<file path="src/rtl/branch_pkg.sv">
// branch_pkg: shared opcodes, stage/update records and FSM states for branch resolution.
package branch_pkg;
  localparam int XLEN = 32;
  localparam logic [6:0] OPC_BRANCH = 7'b1100011;
  localparam logic [6:0] OPC_JAL = 7'b1101111;
  typedef struct packed {
    logic valid;
    logic [XLEN-1:0] pc;
    logic pred_taken;
    logic [XLEN-1:0] pred_target;
  } pred_stage_t;
  typedef struct packed {
    logic valid;
    logic [XLEN-1:0] pc;
    logic [XLEN-1:0] target;
    logic taken;
    logic uncond;
  } btb_update_t;
  typedef enum logic {NORMAL, RECOVER} bru_state_t;
endpackage

</file>
<file path="src/rtl/branch_resolution_unit_if.sv">
// branch_resolution_unit_if: fetch, execute and BTB-update signals of the branch resolution unit.
interface branch_resolution_unit_if #(parameter int DATA_WIDTH = 32);
  logic valid_f, predict_taken_f, stall, is_cond_e, is_jal_e, actual_taken_e;
  logic [DATA_WIDTH-1:0] PC_f, predict_target_f, actual_target_e;
  logic mispredict, flush, recovering, upd_valid, upd_taken, upd_uncond;
  logic [DATA_WIDTH-1:0] redirect_pc, upd_pc, upd_target, branch_count, mispredict_count;
  modport master (
    output valid_f, PC_f, predict_taken_f, predict_target_f, stall,
           is_cond_e, is_jal_e, actual_taken_e, actual_target_e,
    input  mispredict, redirect_pc, flush, recovering, upd_valid, upd_pc,
           upd_target, upd_taken, upd_uncond, branch_count, mispredict_count
  );
  modport slave (
    input  valid_f, PC_f, predict_taken_f, predict_target_f, stall,
           is_cond_e, is_jal_e, actual_taken_e, actual_target_e,
    output mispredict, redirect_pc, flush, recovering, upd_valid, upd_pc,
           upd_target, upd_taken, upd_uncond, branch_count, mispredict_count
  );
endinterface

</file>
<file path="src/rtl/pred_pipe_reg.sv">
// pred_pipe_reg: one prediction pipeline stage; flush beats hold, hold beats bubble.
module pred_pipe_reg
  import branch_pkg::*;
(
  input  logic        clk,
  input  logic        rst,
  input  logic        hold,
  input  logic        bubble,
  input  logic        flush,
  input  pred_stage_t d,
  output pred_stage_t q
);
  pred_stage_t q_d, q_q;
  always_comb begin
    q_d = hold ? q_q : d;
    q_d.valid = !flush && (hold ? q_q.valid : (d.valid && !bubble));
  end
  always_ff @(posedge clk or posedge rst)
    if (rst) q_q <= '0;
    else q_q <= q_d;
  assign q = q_q;
endmodule

</file>
<file path="src/rtl/branch_resolution_unit.sv">
// branch_resolution_unit: carries fetch predictions to execute, detects mispredicts,
// drives redirect/flush, a registered BTB update port and performance counters.
module branch_resolution_unit
  import branch_pkg::*;
#(
  parameter int DATA_WIDTH = XLEN,
  parameter int RECOVER_CYCLES = 2
) (
  input logic clk,
  input logic rst,
  branch_resolution_unit_if.slave io
);
  localparam int CW = $clog2(RECOVER_CYCLES) + 1;
  pred_stage_t f_stage, d_stage, e_stage;
  bru_state_t state_q, state_d;
  logic [CW-1:0] cnt_q, cnt_d;
  btb_update_t upd_q, upd_d;
  logic [DATA_WIDTH-1:0] branch_count_q, branch_count_d, mispredict_count_q, mispredict_count_d;
  logic [DATA_WIDTH-1:0] seq_pc;
  logic active, mispredict;
  assign f_stage = '{valid: io.valid_f, pc: io.PC_f, pred_taken: io.predict_taken_f,
                     pred_target: io.predict_target_f};
  pred_pipe_reg u_d (.clk(clk), .rst(rst), .hold(io.stall), .bubble(1'b0),
                     .flush(mispredict), .d(f_stage), .q(d_stage));
  pred_pipe_reg u_e (.clk(clk), .rst(rst), .hold(1'b0), .bubble(io.stall),
                     .flush(mispredict), .d(d_stage), .q(e_stage));
  always_comb begin
    active = e_stage.valid && (io.is_cond_e || io.is_jal_e) && state_q == NORMAL;
    mispredict = active && (e_stage.pred_taken != io.actual_taken_e ||
                 (e_stage.pred_taken && io.actual_taken_e && e_stage.pred_target != io.actual_target_e));
    seq_pc = e_stage.pc + DATA_WIDTH'(4);
    state_d = state_q == NORMAL ? (mispredict ? RECOVER : NORMAL) : (cnt_q == '0 ? NORMAL : RECOVER);
    cnt_d = state_q == NORMAL ? (mispredict ? CW'(RECOVER_CYCLES - 1) : cnt_q)
                              : (cnt_q == '0 ? cnt_q : cnt_q - CW'(1));
    // Fields hold between resolutions so the BTB sees the last write when idle.
    upd_d = upd_q;
    upd_d.valid = active;
    if (active) begin
      upd_d.pc = e_stage.pc;
      upd_d.target = io.actual_target_e;
      upd_d.taken = io.actual_taken_e;
      upd_d.uncond = io.is_jal_e;
    end
    branch_count_d = branch_count_q + (active ? DATA_WIDTH'(1) : '0);
    mispredict_count_d = mispredict_count_q + (mispredict ? DATA_WIDTH'(1) : '0);
  end
  always_ff @(posedge clk or posedge rst)
    if (rst) begin
      state_q <= NORMAL;
      cnt_q <= '0;
      upd_q <= '0;
      branch_count_q <= '0;
      mispredict_count_q <= '0;
    end else begin
      state_q <= state_d;
      cnt_q <= cnt_d;
      upd_q <= upd_d;
      branch_count_q <= branch_count_d;
      mispredict_count_q <= mispredict_count_d;
    end
  assign io.mispredict = mispredict;
  assign io.flush = mispredict;
  assign io.redirect_pc = (mispredict && io.actual_taken_e) ? io.actual_target_e : seq_pc;
  assign io.recovering = state_q == RECOVER;
  assign io.upd_valid = upd_q.valid;
  assign io.upd_pc = upd_q.pc;
  assign io.upd_target = upd_q.target;
  assign io.upd_taken = upd_q.taken;
  assign io.upd_uncond = upd_q.uncond;
  assign io.branch_count = branch_count_q;
  assign io.mispredict_count = mispredict_count_q;
endmodule
</file>
<file path="src/flat_wrapper.sv">
// flat-port wrapper written by rule: the top's interface ports become plain ports
module branch_resolution_unit_flat import branch_pkg::*;
#(
  parameter int DATA_WIDTH = XLEN,
  parameter int RECOVER_CYCLES = 2
)
  (clk, rst, io_valid_f, io_PC_f, io_predict_taken_f, io_predict_target_f, io_stall, io_is_cond_e, io_is_jal_e, io_actual_taken_e, io_actual_target_e, io_mispredict, io_redirect_pc, io_flush, io_recovering, io_upd_valid, io_upd_pc, io_upd_target, io_upd_taken, io_upd_uncond, io_branch_count, io_mispredict_count);
  branch_resolution_unit_if #(.DATA_WIDTH(DATA_WIDTH)) io_i ();
  input logic clk;
  input logic rst;
  input wire logic [$bits(io_i.valid_f)-1:0] io_valid_f;
  input wire logic [$bits(io_i.PC_f)-1:0] io_PC_f;
  input wire logic [$bits(io_i.predict_taken_f)-1:0] io_predict_taken_f;
  input wire logic [$bits(io_i.predict_target_f)-1:0] io_predict_target_f;
  input wire logic [$bits(io_i.stall)-1:0] io_stall;
  input wire logic [$bits(io_i.is_cond_e)-1:0] io_is_cond_e;
  input wire logic [$bits(io_i.is_jal_e)-1:0] io_is_jal_e;
  input wire logic [$bits(io_i.actual_taken_e)-1:0] io_actual_taken_e;
  input wire logic [$bits(io_i.actual_target_e)-1:0] io_actual_target_e;
  output wire logic [$bits(io_i.mispredict)-1:0] io_mispredict;
  output wire logic [$bits(io_i.redirect_pc)-1:0] io_redirect_pc;
  output wire logic [$bits(io_i.flush)-1:0] io_flush;
  output wire logic [$bits(io_i.recovering)-1:0] io_recovering;
  output wire logic [$bits(io_i.upd_valid)-1:0] io_upd_valid;
  output wire logic [$bits(io_i.upd_pc)-1:0] io_upd_pc;
  output wire logic [$bits(io_i.upd_target)-1:0] io_upd_target;
  output wire logic [$bits(io_i.upd_taken)-1:0] io_upd_taken;
  output wire logic [$bits(io_i.upd_uncond)-1:0] io_upd_uncond;
  output wire logic [$bits(io_i.branch_count)-1:0] io_branch_count;
  output wire logic [$bits(io_i.mispredict_count)-1:0] io_mispredict_count;
  assign io_i.valid_f = io_valid_f;
  assign io_i.PC_f = io_PC_f;
  assign io_i.predict_taken_f = io_predict_taken_f;
  assign io_i.predict_target_f = io_predict_target_f;
  assign io_i.stall = io_stall;
  assign io_i.is_cond_e = io_is_cond_e;
  assign io_i.is_jal_e = io_is_jal_e;
  assign io_i.actual_taken_e = io_actual_taken_e;
  assign io_i.actual_target_e = io_actual_target_e;
  assign io_mispredict = io_i.mispredict;
  assign io_redirect_pc = io_i.redirect_pc;
  assign io_flush = io_i.flush;
  assign io_recovering = io_i.recovering;
  assign io_upd_valid = io_i.upd_valid;
  assign io_upd_pc = io_i.upd_pc;
  assign io_upd_target = io_i.upd_target;
  assign io_upd_taken = io_i.upd_taken;
  assign io_upd_uncond = io_i.upd_uncond;
  assign io_branch_count = io_i.branch_count;
  assign io_mispredict_count = io_i.mispredict_count;
  branch_resolution_unit #(.DATA_WIDTH(DATA_WIDTH), .RECOVER_CYCLES(RECOVER_CYCLES)) u_core (.clk(clk), .rst(rst), .io(io_i));
endmodule
</file>
<file path="config.mk">
export PLATFORM = ihp-sg13g2
export DESIGN_NAME = branch_resolution_unit_flat
export DESIGN_NICKNAME = d
export VERILOG_FILES = /design/src/rtl/branch_pkg.sv /design/src/rtl/branch_resolution_unit_if.sv /design/src/rtl/pred_pipe_reg.sv /design/src/rtl/branch_resolution_unit.sv /design/src/flat_wrapper.sv
export SDC_FILE = /design/constraint.sdc
export NUM_CORES = 1
export LEC_CHECK = 0
export ABC_CLOCK_PERIOD_IN_PS = 10500
export BUFFER_PORTS_ARGS = -buffer_cell sg13g2_buf_4
export CORE_MARGIN = 20
export CORE_UTILIZATION = 40
export DETAILED_ROUTE_END_ITERATION = 12
export RECOVER_POWER = 100
export SYNTH_ARGS = -nofsm -noshare
export SYNTH_HDL_FRONTEND = slang
export SYNTH_SLANG_ARGS = --single-unit
</file>
<file path="constraint.sdc">
create_clock -name clk -period 10.5 [get_ports clk]
set_clock_uncertainty 0.2 [all_clocks]
set_input_delay 1.05 -clock clk [delete_from_list [all_inputs] [get_ports clk]]
set_output_delay 1.05 -clock clk [all_outputs]
set_load 0.01 [all_outputs]
</file>
=== Word-level counts from Yosys, hierarchy flattened ===
Cells that the tools add are included.

* Register bits after elaboration: 266
* Word-level logic and storage cells: 51

* Add/sub/neg operators: 4
* Eq/ne operators: 3
* Muxes and demuxes: 10
* Bitwise operators: 1
* Reduce and logical (&&, ||, !) cells: 16

{| class="wikitable"
|+ Operators with widths
! kind !! count
|-
| $add 32x32->32 || 2
|-
| $add 32x3->32 const B || 1
|-
| $mux 32 || 1
|-
| $ne 32x32->1 || 1
|-
| $logic_and 1x1->1 || 9
|-
| $mux 1 || 6
|-
| $mux 2 || 3
|-
| $logic_not 1->1 || 2
|-
| $logic_not 2->1 || 1
|-
| $logic_or 1x1->1 || 2
|-
| $ne 2x2->1 const B || 1
|-
| $reduce_and 2->1 || 1
|-
| $reduce_bool 2->1 || 1
|-
| $sub 2x1->2 const B || 1
|-
| $ne 1x1->1 || 1
|-
| $not 1->1 || 1
|}

=== Longest topological paths before layout ===
* Depth after elaboration: 6
* Depth in mapped cells: 10

=== Cells and area by module ===
Synthesis repeated with hierarchy kept, for this count alone.

* Cells, all modules: 870
* Area total of the unflattened synthesis: 21752.8 um^2

{| class="wikitable"
|+ By module, submodules not included
! module !! instances !! cells an instance !! area each (um^2) !! seq. area each (um^2)
|-
| branch_resolution_unit || 1 || 582 || 12219.9 || 6564.5
|-
| pred_pipe_reg || 2 || 144 || 4766.4 || 3233.3
|}

=== Worst setup path after synthesis ===
No wires, ideal clock.

* Kind: in2out
* Start point: input port io_actual_target_e[13]
* End point: output port io_redirect_pc[10]
* Arrival time: 2.077 ns
* Required time: 9.250 ns
* Setup slack: 7.173 ns
* Cell stages on the path: 8
* Cell sequence: xor2_1 nor4_1 nand4_1 nor3_1 buf_2 nor2_1 buf_2 mux2_1

* Cells in the longest elaborated chain, start to end: 6

{| class="wikitable"
|+ RTL lines
! element !! line !! text
|-
| start: declaration || flat_wrapper.sv:19 || <nowiki>input wire logic [$bits(io_i.actual_target_e)-1:0] io_actual_target_e;</nowiki>
|-
| $ne 32x32->1 || branch_resolution_unit.sv:30 || <nowiki>(e_stage.pred_taken && io.actual_taken_e && e_stage.pred_target != io.actual_target_e));</nowiki>
|-
| $logic_and 1x1->1 || branch_resolution_unit.sv:30 ||
|-
| $logic_or 1x1->1 || branch_resolution_unit.sv:29 || <nowiki>mispredict = active && (e_stage.pred_taken != io.actual_taken_e ||</nowiki>
|-
| $logic_and 1x1->1 || branch_resolution_unit.sv:29 ||
|-
| $logic_and 1x1->1 || branch_resolution_unit.sv:63 || <nowiki>assign io.redirect_pc = (mispredict && io.actual_taken_e) ? io.actual_target_e : seq_pc;</nowiki>
|-
| $mux 32 || branch_resolution_unit.sv:63 ||
|-
| end: declaration || flat_wrapper.sv:21 || <nowiki>output wire logic [$bits(io_i.redirect_pc)-1:0] io_redirect_pc;</nowiki>
|}

No other way between the ends.

=== Worst setup path in the final report ===
* Start point: input port io_is_cond_e
* End point: output port io_redirect_pc[18]

* Cells in the longest elaborated chain, start to end: 6

{| class="wikitable"
|+ RTL lines
! element !! line !! text
|-
| start: declaration || flat_wrapper.sv:16 || <nowiki>input wire logic [$bits(io_i.is_cond_e)-1:0] io_is_cond_e;</nowiki>
|-
| $logic_or 1x1->1 || branch_resolution_unit.sv:28 || <nowiki>active = e_stage.valid && (io.is_cond_e || io.is_jal_e) && state_q == NORMAL;</nowiki>
|-
| $logic_and 1x1->1 (2 in series) || branch_resolution_unit.sv:28 ||
|-
| $logic_and 1x1->1 || branch_resolution_unit.sv:29 ||
|-
| $logic_and 1x1->1 || branch_resolution_unit.sv:63 ||
|-
| $mux 32 || branch_resolution_unit.sv:63 ||
|}

No other way between the ends.

==> metrics list <==
* Post-synth top area share: 64.7%
- Count of mapped cells out of synthesis: between 800 and 900
- In the routed design, unresolved DRC markers number 0.
* CP max stage delay: around 0.33 ns
- After clock tree synthesis, the setup repair step added 0 buffers.
* Synth area leaders: dfrbpq_1 65%, mux2_1 15%, xnor2_1 5.4%
* Via Count: between 6k and 7k
- The clock net in this run drives a total of 266 sinks.
- Slowest cell on crit path: nor2_1
* Peak Freq: ~230 MHz
- Die height: roughly 260 um
- Maximum level of the CTS H-tree: 3
- Antenna fix cells: 0
- Summing all non-filler instances in the final layout gives an area of about 26000 um^2.
* Antenna viol nets, final: 0
- Violation count after the first detailed-routing iteration: roughly 240
- Summed over all layers, the routed wires come to about 42000 um.
- Clock-pin slew was measured on the worst setup and hold paths at 0.02 ns.
- Effective utilization at floorplan: 41.0%
- Internal power: 2.40 mW
* Setup WS post-layout: 6.21 ns
- Clock latency at the later pin of the worst-skew pair: roughly 0.30 ns
* Setup TNS: 0 ns
- Most used flip-flop cell after synthesis: dfrbpq_1
- In this run, flip-flops and latches consume 56.5% of the power.
- Buffer type at the clock tree root: buf_8
- The final hold violation count is 0.
- Post-CTS resize count: 0
* Max-fanout violation count: 0
- In this run the worst path has a maximum fanout of 8.
* Power density cells: about 110 nW/um^2
- Counting every net in the synthesized netlist gives a little over 900.
* Die outline area: between 60000 and 70000 um^2
- Cell area after synthesis: 20100 um^2
* Multi-input logic area: ~6600 um^2
* CTS tree: done
- Most frequent cell after synthesis: dfrbpq_1
* Post-DP HPWL: between 30000 and 40000 um
- Clock period minus worst slack: around 4.3 ns
- CTS Hold Bufs: 0
- Total Nets Final: roughly 1.3k
* Overall track demand over capacity in global routing: approximately 7.8%
* Headroom to the max-slew limit: roughly three quarters
* Number of primary I/O pins: 270
* Sum of buffers and inverters on the critical path: 4
* Worst slack at placement: between 6 and 7 ns
- Worst endpoint data arrival time: slightly above 3 ns
- The number of antenna violations at the first check in global routing came to 0.
* Sequential-to-total area share from yosys stat: 64.7%
- Fin util: between 50% and 60%
* Synthesis warning total: 1
- Number of max-capacitance violations reported: 0
- Area overhead of the layout relative to synthesis: 26.9%
- Vias/cell: between 6 and 7
* Avg Inst Size Synth: between 20 and 30 um^2
- The path class of the tightest hold or removal check is reg2reg.
- Number of buffers on the longest clock path: 3
* Final worst-path cycle share: between 40% and 50%
* Startpoint type of the worst setup path: input port
* Endpoint class of the critical path: output port
- Chain of cells forming the critical path: dlygate4sd2_1 -> nor2_1 -> nor2_1 -> nand2_1 -> nor2_1 -> buf_1 -> buf_1 -> mux2_1 -> dlygate4sd2_1
- The die is approximately 260 um wide.
- Wire length per cell: between 30 and 40 um
- Cell class contributing the biggest share of worst-path delay: buffers and inverters
* Slew at the pin closest to its max-slew limit: between 0.5 and 0.6 ns
- The largest total area in the synthesized netlist belongs to dfrbpq_1.
- The synthesized design contains roughly 270 register bits.
* Fill cell total of the finished layout: about 2.6k
- During tapcell insertion the tool placed 0 well taps.
- IR analysis of the VDD net gives a maximum drop of 0.00124 V.
* Kind of critical path: in2out
- Summing internal, switching and leakage power gives approximately 2.9 mW.
- Status: finished, final reports clean
- Comb pwr share: a little under an eighth
- Proportion of power drawn by the clock network: about a third
- Before antenna repair, the detailed router went through 4 iterations.
* Fin. max-slew vios: 0
- Summed over all nets, the switching power comes to between 0.5 and 0.6 mW.
- Top cell by count, worst path: nor2_1
- The congestion estimate from routability-driven global placement came to roughly 0.54.
* Inserted Clock Buffers: 43
- In the final layout, the share of cells above drive strength 1 is a little over an eighth.
- Summed over all cells, the static leakage comes to ~1700 nW.
* Vias in the first global route: roughly 7.8k
- Required time at the worst-slack endpoint: 9.25 ns
* Wire length of the first global-routing pass: between 60000 and 70000 um
- Input and output buffers added on the ports amount to ~270.
- Count of standard-cell rows: 58
* Number of endpoints failing setup at the final stage: 0
* Footprint of the flip-flops and latches: 13000 um^2
- After floorplanning, the core was sized to cover approximately 49000 um^2.
- Once placement finished, the instance area stood at around 24000 um^2.
- Total global routing overflow: 0
- Setup repair after global routing left no endpoint under its margin.
* Maximum number of pins on one net before global-route repair: 9
- The commonest cells after synthesis are 266 x dfrbpq_1, 161 x mux2_1, 75 x xnor2_1.
- In this run switching power makes up a little under a fifth of total power.
- Counting distinct cell types in the post-synthesis netlist gives 27.
-- metal layers --
metal	vias to the layer above	wire length (um)	GRT usage [%]
Metal5	-	0	0
Metal4	0	332	0
Metal3	26	19600	13.1
Metal2	3228	22000	18.6
Metal1	3711	-	-
-- per-stage QoR --
step	cells	hold slack (ns)
after CTS	1158	0.00108
after detailed placement	1108	-0.00386
after global placement	1108	-0.00582
final	1158	0.000217
after floorplan	805	-0.00689
after global routing	1158	0.00547
-- power groups by stage --
stage               Sequential [mW]  Combinational, mW  Clock (mW)
floorplan                      1.70              0.151           0
global placement               1.67              0.420           0
detailed placement             1.68              0.421           0
CTS                            1.67              0.424       0.940
global route                   1.67              0.377       0.978
finish                         1.66              0.344       0.931
-- worst register-to-register path: stages (launching register included) --
cell	delay [ns]
dfrbpq_1	0.22
nand2b_2	0.15
nor4_1	0.51
nand4_1	0.41
nor3_1	0.48
nand4_1	0.22
xnor2_1	0.12
-- cells in the final DEF, fill, tap and decap left out, drive strengths merged --
cell type	synthesis	routed
nor2	19	19
xnor2	75	75
nand4	41	41
and2	14	14
nor3	15	15
dlygate4sd2	0	73
dfrbpq	266	266
nand3	28	28
a21oi	2	2
buf	43	323
inv	17	17
nand2	28	28
nand2b	2	2
o21ai	3	3
or4	1	1
a22oi	2	2
nor4	16	16
xor2	50	50
mux2	161	161
and3	10	10
and4	7	7
nor2b	5	5
-- state kept, by name (all words and copies together) (netlist names) --
register and flops:
u_core.io.recovering 1, u_core.u_d.q 66, u_core.cnt_q 2, u_core.u_e.q 66, u_core.io.branch_count 32, u_core.io.upd_taken 1
u_core.io.upd_target 32, u_core.io.upd_uncond 1, u_core.io.upd_valid 1, u_core.io.mispredict_count 32, u_core.io.upd_pc 32
-- logic make-up after synthesis --
logic type	synth area share [%]
compound gates	0.333
xor+xnor	9.01
buf+inv	2.35
flops	64.7
mux	14.5
simple gates	9.09
-- cell type report --
cell class                 count  area share [%]
multi-input combinational    479            25.8
inverter                      17           0.362
timing repair buffer         346            14.7
clock buffer                  50            8.11
sequential                   266            51.0
-- path summary, 6_finish.rpt --
check / from / endpoint / slack [ns] / cells after the start
min reg2reg: u_core.u_d.q[23]$_DFFE_PP0N_ / u_core.u_e.q[23]$_DFF_PP0_ / 0.0002 / 0
max in group asynchronous: rst / u_core.io.upd_target[19]$_DFFE_PP0P_ / 7.87 / 7
max reg2reg: u_core.io.recovering$_DFF_PP0_ / u_core.io.branch_count[23]$_DFF_PP0_ / 8.06 / 6
min: u_core.u_d.q[23]$_DFFE_PP0N_ / u_core.u_e.q[23]$_DFF_PP0_ / 0.0002 / 0
min in group asynchronous: rst / u_core.io.branch_count[8]$_DFF_PP0_ / 1.02 / 2
max: io_is_cond_e / io_redirect_pc[18] / 6.21 / 9
Note: power is estimated with default switching activity, not from simulation.
